--- src/rtl/pc_fetch_unit.sv ---
// ----------------------------------------------------------------------------
// pc_fetch_unit
//   Owns the program counter of the 16-bit CPU and drives instruction fetch.
//   It returns PC+1 to the PC-select mux and takes the mux's selection back
//   as a redirect. Fetched words are held in the IF/ID output register.
//   Interrupt entry (jump to INT_VECTOR, save epc) and return (eret) are
//   sequenced here.
//
// Ports
//   i_clk         clock, rising edge
//   i_rst_n       asynchronous active-low reset
//   i_pc_sel      [15:0] redirect target from the PC-select mux
//   i_redirect    load i_pc_sel as the next PC (taken branch/jump)
//   i_stall       decode cannot accept; hold PC and IF outputs
//   i_int_req     level interrupt request
//   i_eret        return from interrupt, resume at epc
//   i_imem_ready  i_imem_data is valid this cycle for o_imem_addr
//   i_imem_data   [15:0] instruction word
//   o_imem_req    fetch request
//   o_imem_addr   [15:0] fetch address (= pc)
//   o_pc_next     [15:0] pc+1, wraps FFFF -> 0000
//   o_if_valid    o_if_instr/o_if_pc hold a valid instruction
//   o_if_instr    [15:0] fetched instruction
//   o_if_pc       [15:0] address of o_if_instr
//   o_epc         [15:0] saved resume PC
//   o_int_ack     one-cycle pulse on interrupt entry
// ----------------------------------------------------------------------------
module pc_fetch_unit #(
    parameter logic [15:0] RESET_PC   = 16'h0000,
    parameter logic [15:0] INT_VECTOR = 16'h0005
) (
    input  logic        i_clk,
    input  logic        i_rst_n,
    input  logic [15:0] i_pc_sel,
    input  logic        i_redirect,
    input  logic        i_stall,
    input  logic        i_int_req,
    input  logic        i_eret,
    input  logic        i_imem_ready,
    input  logic [15:0] i_imem_data,
    output logic        o_imem_req,
    output logic [15:0] o_imem_addr,
    output logic [15:0] o_pc_next,
    output logic        o_if_valid,
    output logic [15:0] o_if_instr,
    output logic [15:0] o_if_pc,
    output logic [15:0] o_epc,
    output logic        o_int_ack
);

    typedef enum logic [1:0] {
        ST_BOOT   = 2'd0,
        ST_FETCH  = 2'd1,
        ST_INTENT = 2'd2
    } state_t;

    // IF/ID output register bundle
    typedef struct packed {
        logic        valid;
        logic [15:0] instr;
        logic [15:0] pc;
    } if_reg_t;

    state_t      r_state,    w_state_nxt;
    logic [15:0] r_pc,       w_pc_nxt;
    logic [15:0] r_epc,      w_epc_nxt;
    logic        r_int_mask, w_int_mask_nxt;
    if_reg_t     r_if,       w_if_nxt;

    logic [15:0] w_pc_inc;

    // 16-bit modulo increment: FFFF wraps to 0000 naturally
    assign w_pc_inc = r_pc + 16'd1;

    // ------------------------------------------------------------------------
    // State and datapath registers
    // ------------------------------------------------------------------------
    always_ff @(posedge i_clk or negedge i_rst_n) begin
        if (!i_rst_n) begin
            r_state    <= ST_BOOT;
            r_pc       <= RESET_PC;
            r_epc      <= 16'h0000;
            r_int_mask <= 1'b0;
            r_if       <= '0;
        end else begin
            r_state    <= w_state_nxt;
            r_pc       <= w_pc_nxt;
            r_epc      <= w_epc_nxt;
            r_int_mask <= w_int_mask_nxt;
            r_if       <= w_if_nxt;
        end
    end

    // ------------------------------------------------------------------------
    // Next-state / datapath update
    // ------------------------------------------------------------------------
    always_comb begin
        w_state_nxt    = r_state;
        w_pc_nxt       = r_pc;
        w_epc_nxt      = r_epc;
        w_int_mask_nxt = r_int_mask;
        w_if_nxt       = r_if;

        case (r_state)
            // One dead cycle out of reset; no control input is honoured.
            ST_BOOT: begin
                w_state_nxt = ST_FETCH;
            end

            // Vector already loaded on entry; just return to fetching.
            ST_INTENT: begin
                w_state_nxt = ST_FETCH;
            end

            ST_FETCH: begin
                if (i_redirect) begin
                    // Wins over everything, including a pending interrupt:
                    // the level int_req is then taken next cycle with
                    // epc = the redirect target, so the branch survives.
                    w_pc_nxt       = i_pc_sel;
                    w_if_nxt.valid = 1'b0;
                end else if (i_eret) begin
                    w_pc_nxt       = r_epc;
                    w_int_mask_nxt = 1'b0;
                    w_if_nxt.valid = 1'b0;
                end else if (i_int_req && !r_int_mask) begin
                    w_epc_nxt      = r_pc;
                    w_pc_nxt       = INT_VECTOR;
                    w_int_mask_nxt = 1'b1;
                    w_if_nxt.valid = 1'b0;
                    w_state_nxt    = ST_INTENT;
                end else if (i_stall) begin
                    // Hold pc and the IF register; any response is dropped.
                end else if (i_imem_ready) begin
                    w_if_nxt.valid = 1'b1;
                    w_if_nxt.instr = i_imem_data;
                    w_if_nxt.pc    = r_pc;
                    w_pc_nxt       = w_pc_inc;
                end else begin
                    // Memory wait state: bubble into decode.
                    w_if_nxt.valid = 1'b0;
                end
            end

            default: begin
                w_state_nxt = ST_BOOT;
            end
        endcase
    end

    // ------------------------------------------------------------------------
    // Outputs
    // ------------------------------------------------------------------------
    assign o_imem_req  = (r_state == ST_FETCH) && !i_stall;
    assign o_imem_addr = r_pc;
    assign o_pc_next   = w_pc_inc;
    assign o_if_valid  = r_if.valid;
    assign o_if_instr  = r_if.instr;
    assign o_if_pc     = r_if.pc;
    assign o_epc       = r_epc;
    assign o_int_ack   = (r_state == ST_INTENT);

endmodule

--- config.mk ---
export PLATFORM = ihp-sg13g2
export DESIGN_NAME = pc_fetch_unit
export DESIGN_NICKNAME = d
export VERILOG_FILES = /design/src/rtl/pc_fetch_unit.sv
export SDC_FILE = /design/constraint.sdc
export NUM_CORES = 1
export LEC_CHECK = 0
export CAP_MARGIN = 0
export CORE_MARGIN = 17
export CORE_UTILIZATION = 30
export CTS_BUF_LIST = sg13g2_buf_8
export DETAILED_ROUTE_END_ITERATION = 6
export DONT_BUFFER_PORTS = 1
export GPL_TIMING_DRIVEN = 1
export PLACE_DENSITY = 0.42
export SYNTH_ARGS = -nofsm -noshare
export SYNTH_HDL_FRONTEND = slang
export SYNTH_SLANG_ARGS = --single-unit
--- constraint.sdc ---
create_clock -name i_clk -period 1.5 [get_ports i_clk]
set_clock_uncertainty 0.15 [all_clocks]
set_input_delay 0.3 -clock i_clk [delete_from_list [all_inputs] [get_ports i_clk]]
set_output_delay 0.3 -clock i_clk [all_outputs]
set_load 0.05 [all_outputs]
# Word-level counts from Yosys, hierarchy flattened
# Cells that the tools add are included.
dict set report totals {
  inputBits 39
  register_bits 68
}
dict set report classes {
  n_eq_ne 6
  n_addsub 1
  bitwise_logic 4
  muxes 17
  n_reduce_logical 14
}
# operator count
set op_table {}
lappend op_table {{16-bit two-way mux} 5}
lappend op_table {{33-bit two-way mux} 1}
lappend op_table {{32-bit two-way mux} 1}
lappend op_table {{16-bit by 1-bit adder with 16-bit output (second input constant)} 1}
lappend op_table {{3-bit AND reduction} 3}
lappend op_table {{1-bit two-way mux} 6}
lappend op_table {{2-bit two-way mux} 3}
lappend op_table {{2-bit inequality test (second input constant)} 3}
lappend op_table {{6-bit AND reduction} 1}
lappend op_table {{4-bit by 2-bit inequality test with 1-bit output (second input constant)} 1}
lappend op_table {{1-bit NOT} 4}
lappend op_table {{2-bit one-hot mux with 2 select lines} 1}
lappend op_table {{4-bit AND reduction} 1}
lappend op_table {{4-bit nonzero test} 1}
lappend op_table {{2-bit by 1-bit == test with 1-bit output (second input constant)} 1}
lappend op_table {{2-bit == test (second input constant)} 1}
lappend op_table {{1-bit logical AND} 2}
lappend op_table {{1-bit logical NOT} 2}
lappend op_table {{2-bit logical NOT} 1}
lappend op_table {{2-bit AND reduction} 1}
lappend op_table {{2-bit nonzero test} 1}
lappend op_table {{2-bit OR reduction} 1}

# Depth between registers and ports, before layout
# Gate-level depths: netlist (run 1).
dict set report depth {
  depth_word 6
  mapped_depth 8
}

# Worst setup path after synthesis (run 1)
# No wires, ideal clock.
dict set report synth_timing {
  path_kind {register to output}
  from {reg r_pc[5] (netlist: o_imem_addr[5])}
  to {out o_pc_next[15]}
  path_buffers 1
  arrival_time_ns 1.372
  stages_incl_launch_ff 6
  required_ns 1.050
  setup_slack_ns -0.322
  cell_sequence {dfrbpq_1 -> buf_4 -> nand4_1 -> nor4_2 -> nand2_1 -> xnor2_1}
}
dict set report synth_between {
  elab_chain_len 1
}
# item line
set synth_lines {}
lappend synth_lines {{from (decl)} 65} ;# logic [15:0] r_pc, w_pc_nxt;
lappend synth_lines {{from (signal assigned)} 87} ;# r_pc <= w_pc_nxt;
lappend synth_lines {{16-bit by 1-bit adder with 16-bit output} 73} ;# assign w_pc_inc = r_pc + 16'd1;
lappend synth_lines {{to (decl)} 43} ;# output logic [15:0] o_pc_next,
# Every way passes these cells.

# Worst setup path after layout (run 1)
dict set report layout_timing {
  from {reg r_pc[8] (netlist: o_imem_addr[8])}
  to {out o_pc_next[11]}
}
# The elaborated chain is that of the path after synthesis.

==> out/metrics.cfg, run 1 <==
[routing]
wl_metal4_um=195
wl_metal3_um=7120
routed_wl_um=15290
vias=2589
ant_nets=0
drc=0
metal2Wirelength_um=7976
firstDrtPassIters=4
wl_per_cell_um=37.76
viasPerCell=6.393
drt_iter0_drc=151

[worst_setup_path]
crit_path_top_delay_cell=xor2_1
crit_type=reg2out
path_max_fanout=3
ff2ff_path_depth=8
end_kind=primary output
crit_path_start_kind=register
max_stage_delay_ns=0.21
crit_chain=nand4_1 -> buf_2 -> buf_1 -> nor4_2 -> xor2_1 -> buf_8
critPathRequiredTime_ns=1.05
cp.arrival_ns=1.23

[finish]
multiInputGateArea_sq_um=2362
seq_area_sq_um=3349
design_area_sq_um=7361
final_common_cell=dfrbpq_1
synthToLayoutAreaGrowth_pct=23.28
fillers=1209
fin_nets=431
n_antenna_cell=0
post-route-util_pct=38.46
most-common-layout-cells=58 x dfrbpq_1, 56 x buf_1, 40 x mux2_1
drive_gt1_share_pct=19.75

[clock_tree]
clkSlewWorstSetupHoldPaths_ns=0.03
cts-root-buf=buf_8
clock_latency_ns=0.23
cts_max_level=4
cts_tree=done
cts_buffers=17
cts.sinks=68
cts.path.max_buffers=2

[power]
leakagePower_nw=780.3
peakVddDrop_mv=4.492
p_total_mw=7.527
powerDensity_nw_per_um2=1023

[floorplanning]
die_w_um=175.1
die_area_sq_um=30650
taps=0
core_area_sq_um=19140
initial_utilization_pct=31.20
ioPinCount=122
fp-row-count=36
chipHeight_um=175.1

[logic_synthesis]
synth.top_cell.area_share_pct=55.79
yosys_register_bits=68
syn_nets=333
yosys-top-cells-area=dfrbpq_1 56%, mux2_1 12%, o21ai_1 4.1%, a221oi_1 3.6%, xnor2_1 2.9%
yosysSeqAreaShare_pct=55.79
synth_top_area_cell=dfrbpq_1
synth_ff_type=dfrbpq_1
ys_warn_count=1
yosysUniqueCellTypes=31
synth_area_per_cell_sq_um=20.31
synthesis.area_sq_um=5971
syn_inst=294

[global_routing]
grt_pass1_vias=2664
grt_usage_pct=6.816
grt_max_degree=69
antenna_found_initial=0
grt_first_pass_wirelength_um=21970
overflow=0

[run_status]
outcome=complete, but fails checks
violations=max-fanout violations, negative setup slack

[timing]
worst_slack_ns=-0.1814
worstMarginPinSlew_ns=0.3449
finalSetupViolCount=12
slew_violations=0
period_needed_ns=1.681
fanout_violations=1
rsz0062_at_grt=yes
hold-worst-slack_ns=0.01853
fin_crit_sh_pct=112.1
timing.slew.headroom_pct=86.25
clock.fmax_mhz=594.7
hold_viol_final=0

[placed_design]
portBuffers=0
gp_congestion=0.5095
hpwl_um=11430
dpl_cell_area_sq_um=6535

[worst_hold_path]
hp-class=in2async

[run]
cap_violations=0

## final cells by class
type / instances / area share (%)
Sequential cell: 68 / 45.50
Clock inverter: 15 / 1.109
Timing Repair Buffer: 98 / 15.04
Clock buffer: 17 / 5.447
Inverter: 11 / 0.8134
Multi-Input combinational cell: 196 / 32.09
## synth_stat cells (4+ instances only)
library cell  count
a21oi_1           7
a221oi_1         15
buf_1             7
buf_4             4
buf_8             5
dfrbpq_1         68
inv_1            11
mux2_1           40
nand2_1          21
nand2b_1          5
nand3_1           8
nand4_1           6
nor2_1           16
nor2b_1           4
nor3_1           11
o21ai_1          27
xnor2_1          12
## registers in the layout, summed over array words and instances, names as in the netlist
name	count
o_epc	16
o_if_instr	16
o_if_pc	16
o_if_valid	1
o_imem_addr	16
r_int_mask	1
r_state	2
## critical path, delay by kind of cell (launching register included)
family	cells	cell delay, ns
flops	1	0.19
buf+inv	3	0.33
xor+xnor	1	0.21
simple gates	2	0.26
## metrics by stage
stage	std cells	setup TNS, ns	setup WS (ns)
finish	405	-1.224	-0.1814
global route	405	-2.360	-0.2775
floorplan	294	-1.597	-0.2227
detailed placement	350	-0.3458	-0.07482
CTS	393	-1.218	-0.1759
global placement	349	-0.007054	-0.006488
## metal layers
metal / track usage, % / vias up / part of all wire, %
Metal1: - / 1309 / -
Metal2: 16.35 / 1239 / 52
Metal5: 0 / - / 0
Metal4: 0 / 0 / 1.3
Metal3: 11.44 / 41 / 47
## cell families (layout without fill, tap and decap cells)
family | after synthesis | in the layout | synth area share (%)
DFF | 68 | 68 | 55.79
and+or+nand+nor | 86 | 86 | 12.91
buffers and inverters | 30 | 141 | 5.257
muxes | 42 | 42 | 12.82
xor gates and xnor gates | 15 | 15 | 3.646
AOI/OAI and AO/OA | 53 | 53 | 9.570
## what timing repair did
item	in CTS	in global routing
hold buffers	0	1
setup buffers	11	13
pin swaps	13	13
endpoints found under the setup margin	15	17
resized for setup	24	4
hold endpoints to repair	0	1
## final timing paths
kind,from,end,slack [ns]
min reg2reg,r_int_mask,r_int_mask,0.14
max reg2reg,o_imem_addr[8],o_imem_addr[11],0.05
max,o_imem_addr[8],o_pc_next[11],-0.18
min in group i_clk,i_int_req,r_int_mask,0.04
min,i_rst_n,o_if_instr[7],0.02
max in group asynchronous,i_rst_n,o_imem_addr[11],1.13
## power breakdown
| part | switching, mW | internal (mW) |
|---|---|---|
| Sequential | 1.22 | 3.33 |
| Clock | 0.557 | 0.854 |
| Combinational | 0.856 | 0.712 |
| Total | 2.63 | 4.90 |
No activity file was read; power rests on OpenSTA's default activity.
==> run 2: changes to the inputs <==
- CTS_CLUSTER_DIAMETER: unset -> 150
- REMOVE_ABC_BUFFERS: unset -> 1
- clock period: 1.5 -> 1.7 ns (I/O delays scaled with it)
==> out/metrics.cfg, run 2 (synthesis gave the netlist of run 1 again) <==
[routing]
routed_wl_um=15070
drt_iter0_drc=155
drc=0
metal2Wirelength_um=7189
ant_nets=0
firstDrtPassIters=4
wl_per_cell_um=39.46
wl_metal4_um=210
wl_metal3_um=7674
vias=2500
viasPerCell=6.545

[worst_setup_path]
cp.arrival_ns=1.25
crit_path_top_delay_cell=nor4_2
crit_chain=nand4_1 -> buf_4 -> nor4_2 -> buf_2 -> xnor2_1 -> buf_8
crit_path_start_kind=register
path_max_fanout=5
crit_type=reg2out
max_stage_delay_ns=0.22
critPathRequiredTime_ns=1.21
end_kind=primary output

[finish]
drive_gt1_share_pct=16.75
post-route-util_pct=36.83
n_antenna_cell=0
fillers=1192
design_area_sq_um=7049
most-common-layout-cells=61 x dfrbpq_1, 48 x buf_1, 40 x mux2_1
synthToLayoutAreaGrowth_pct=18.05
final_common_cell=dfrbpq_1
fin_nets=411

[placed_design]
hpwl_um=10960
dpl_cell_area_sq_um=6305
dpl_worst_slack_ns=0.07756
gp_congestion=0.5322
portBuffers=0

[power]
cell_internal_pwr_mw=4.219
swShare_pct=35.28
seq_power_share_pct=61.5
clockPowerShare_pct=19.0
peakVddDrop_mv=6.089
p_comb_share_pct=19.5
power_switching_mw=2.301
powerDensity_nw_per_um2=925.0
leakagePower_nw=801.8

[global_routing]
gr-usage-metal3_pct=11.69
antenna_found_initial=0
grt_usage_pct=6.598
grt_max_degree=69
grtUsagemetal2_pct=15.03
grt_first_pass_wirelength_um=21560
overflow=0
use_metal4_pct=0
grt_pass1_vias=2624
top_usage_layer=Metal2

[run_status]
violations=max-fanout violations, negative setup slack
outcome=complete, but fails checks

[clock_tree]
cts.path.max_buffers=2
clock_latency_ns=0.23
cts-root-buf=buf_8
cts_buffers=17
cts_tree=done
cts.sinks=68
clkSlewWorstSetupHoldPaths_ns=0.03
cts_max_level=4
ctsHoldBuffers=0

[timing]
timing.slew.headroom_pct=81.24
fanout_violations=1
worst_slack_ns=-0.04171
period_needed_ns=1.742
slew_violations=0
worstMarginPinSlew_ns=0.4704
clock.fmax_mhz=574.2
finalSetupViolCount=2
rsz0062_at_grt=yes
fin_crit_sh_pct=102.5
hold_viol_final=0

[floorplanning]
die_area_sq_um=30650
fp-row-count=36
chipHeight_um=175.1
taps=0
ioPinCount=122
initial_utilization_pct=31.20
die_w_um=175.1
core_area_sq_um=19140

[run]
cap_violations=0

[worst_hold_path]
hp-class=in2reg

-- run 2: cell count changes in the layout (fill, tap and decap cells not counted), sizes merged --
cell	before	now
buf	114	95
dlygate4sd3	1	0
inv	26	23
-- run 2: critical path, delay by kind of cell, from the launching register on --
family	cells	cell delay [ns]
buffers and inverters	3	0.38
AND/OR/NAND/NOR	2	0.34
flip-flops	1	0.20
XOR/XNOR	1	0.11
-- run 2: final cells by class --
type                       count  area (sq um)  area share, %
inverter                      11         59.88         0.8494
sequential                    68          3344          47.44
timing repair buffer          78         825.6          11.71
clock buffer                  17         401.0          5.689
clock inverter                12         65.32         0.9266
multi-input combinational    196          2353          33.38
-- run 2: through the flow --
step | hold slack (ns) | setup TNS (ns) | std cells | power, mW
2_1_floorplan | 0.1115 | -18.27 | 275 | 4.750
5_1_grt | 0.04370 | -0.3263 | 382 | 6.805
6_report | 0.04309 | -0.04624 | 382 | 6.520
3_3_place_gp | 0.1295 | 0 | 329 | 5.264
3_5_place_dp | 0.1348 | 0 | 329 | 5.269
4_1_cts | 0.03398 | -0.04224 | 367 | 6.561
-- run 2: final timing paths --
path | start | end | slack, ns | cells past startpoint
min reg2reg | r_state[0] | r_state[0] | 0.14 | 1
max | o_imem_addr[8] | o_pc_next[14] | -0.04 | 6
min in group asynchronous | i_rst_n | o_if_pc[15] | 0.07 | 0
max reg2reg | o_imem_addr[2] | o_imem_addr[6] | 0.10 | 11
min | i_eret | r_int_mask | 0.04 | 1
max in group asynchronous | i_rst_n | o_if_instr[14] | 1.29 | 0
-- run 2: power groups by stage --
stage	sequential, mW	clock [mW]	combinational [mW]
2_1_floorplan	4.10	0	0.653
3_3_place_gp	4.04	0	1.23
3_5_place_dp	4.04	0	1.23
4_1_cts	4.03	1.28	1.25
5_1_grt	4.08	1.35	1.37
6_report	4.01	1.24	1.27
-- run 2: metal layers --
layer	share of wire, %	up-vias
Metal1	-	1267
Metal2	48	1200
Metal3	51	33
Metal4	1.4	0
Metal5	0	-
-- run 2: what timing repair did --
item,CTS,global route
setup endpoints to repair,11,10
setup buffers,9,15
pin swaps,5,10
resized for setup,10,9
==> run 3: changes to the inputs <==
- ABC_AREA: unset -> 1
- CORE_MARGIN: 17 -> 20
- clock period: 1.7 -> 1.94 ns (I/O delays scaled with it)
==> out/metrics.cfg, run 3 <==
[run_status]
outcome=complete, but fails checks
violations=max-fanout violations, negative setup slack

[clock_tree]
cts.path.max_buffers=2
cts.sinks=68
clkSlewWorstSetupHoldPaths_ns=0.03
ctsHoldBuffers=0
cts-root-buf=buf_8
cts_buffers=17
cts_tree=done
clock_latency_ns=0.22
cts_max_level=4

[power]
p_total_mw=5.677
power_switching_mw=2.052
peakVddDrop_mv=3.744
seq_power_share_pct=61.5
powerDensity_nw_per_um2=825.6
clockPowerShare_pct=18.9
p_comb_share_pct=19.6
cell_internal_pwr_mw=3.624
leakagePower_nw=751.6
swShare_pct=36.15

[logic_synthesis]
yosys_register_bits=68
ys_warn_count=1
synth_top_area_cell=dfrbpq_1
synth_ff_type=dfrbpq_1
synthesis.area_sq_um=5746
yosys-top-cells-area=dfrbpq_1 58%, nand2_1 8.2%, o21ai_1 7.7%, mux2_1 5.1%, inv_1 2.6%
synth_most_common_cell=dfrbpq_1
syn_inst=325
synth_common_cells=68 x dfrbpq_1, 65 x nand2_1, 49 x o21ai_1
yosysUniqueCellTypes=26
synth_area_per_cell_sq_um=17.68
synth.top_cell.area_share_pct=57.98
yosysSeqAreaShare_pct=57.98

[placed_design]
portBuffers=0
gp_congestion=0.5217
hpwl_um=10700
dpl_cell_area_sq_um=6078

[finish]
most-common-layout-cells=65 x dfrbpq_1, 65 x buf_1, 64 x nand2_1
synthToLayoutAreaGrowth_pct=19.67
post-route-util_pct=37.60
design_area_sq_um=6877
drive_gt1_share_pct=13.65
n_antenna_cell=0
fin_nets=454

[worst_setup_path]
reg2reg_to=o_imem_addr[14]
cp.arrival_ns=1.57
crit_path_start_kind=register
critPathRequiredTime_ns=1.40
end_kind=primary output
rrSetupSlack_ns=-0.12
path_max_fanout=5
ff2ff_path_depth=20
crit_type=reg2out
r2r-start=o_imem_addr[3]

[timing]
clock.fmax_mhz=473.7
period_needed_ns=2.111
slew_violations=0
hold_viol_final=0
worst_slack_ns=-0.1712
fanout_violations=1
timing.slew.headroom_pct=78.46
finalSetupViolCount=8
hold-worst-slack_ns=0.1132
rsz0062_at_grt=yes
fin_crit_sh_pct=108.8
worstMarginPinSlew_ns=0.5401

[global_routing]
grt_first_pass_wirelength_um=21120
grt_usage_pct=6.246
antenna_found_initial=0
overflow=0
grt_pass1_vias=2708
grt_max_degree=69

[run]
cap_violations=0

[routing]
firstDrtPassIters=4
routed_wl_um=14450
wl_per_cell_um=34.01
vias=2573
viasPerCell=6.054
drt_iter0_drc=113
ant_nets=0
drc=0

[floorplanning]
chipHeight_um=178.4
fp-row-count=35
die_w_um=178.4
die_area_sq_um=31830
core_area_sq_um=18290
ioPinCount=122
initial_utilization_pct=31.42
taps=0

[worst_hold_path]
hp-class=in2async

[run 3: metrics by stage]
| step | setup slack [ns] | std cells | setup TNS [ns] |
|---|---|---|---|
| final | -0.1712 | 425 | -0.7672 |
| after global routing | -0.3254 | 425 | -1.992 |
| after floorplan | -0.3148 | 309 | -11.25 |
| after global placement | 0.01044 | 360 | 0 |
| after detailed placement | -0.07755 | 360 | -0.1692 |
| after CTS | -0.2233 | 425 | -1.508 |
[run 3: power by group through the flow]
stage	Combinational [mW]	Sequential, mW	Clock, mW
after floorplan	0.619	3.54	0
after global placement	1.06	3.53	0
after detailed placement	1.06	3.53	0
after CTS	1.12	3.52	1.10
after global routing	1.22	3.55	1.16
final	1.11	3.49	1.07
[run 3: cell families after synthesis]
family / Yosys count / share of synthesized area [%]
muxes: 16 / 5.052
and+or+nand+nor: 111 / 15.85
DFF: 68 / 57.98
AOI/OAI and AO/OA: 76 / 12.88
buffers and inverters: 46 / 6.221
xor gates and xnor gates: 8 / 2.021
[run 3: worst max-delay path by stage]
| stage | startpoint | endpoint | cells after the start | slack, ns |
|---|---|---|---|---|
| floorplan | i_stall | o_if_instr[0] | 4 | -0.31 |
| global placement | o_imem_addr[1] | o_pc_next[15] | 10 | 0.01 |
| detailed placement | o_imem_addr[1] | o_pc_next[15] | 10 | -0.08 |
| CTS | o_imem_addr[0] | o_pc_next[15] | 12 | -0.22 |
| global route | o_imem_addr[3] | o_pc_next[14] | 12 | -0.33 |
| finish | o_imem_addr[3] | o_pc_next[14] | 12 | -0.17 |
[run 3: layer usage]
layer	track usage, %	part of all wire [%]	vias up	wire length (um)
Metal4	0	0.92	0	133
Metal3	10.39	47	43	6776
Metal2	15.10	52	1196	7543
Metal5	0	0	-	0
Metal1	-	-	1334	-
[run 3: critical path, cell delays in order, from the launching register on]
cell and delay, ns:
dfrbpq_1 0.19, inv_2 0.05, nor3_2 0.11, nand4_1 0.11
buf_2 0.11, nor3_2 0.09, nand4_1 0.10, buf_2 0.11
nor2_2 0.07, nand3_1 0.12, buf_1 0.11, and2_1 0.09
buf_8 0.09
[run 3: what timing repair did]
item	CTS	global route
pin swaps	6	8
endpoints found under the setup margin	7	15
cloned	0	0
setup buffers	36	13
gates resized for setup	7	10
[run 3: layout make-up]
cell class	count	area, sq um
fillers	1167	11410
flip-flops and latches	68	3337
multi-input cells	211	2067
repair buffers	87	832.8
clock buffers	17	401.0
inverters	30	174.2
clock inverters	12	65.32
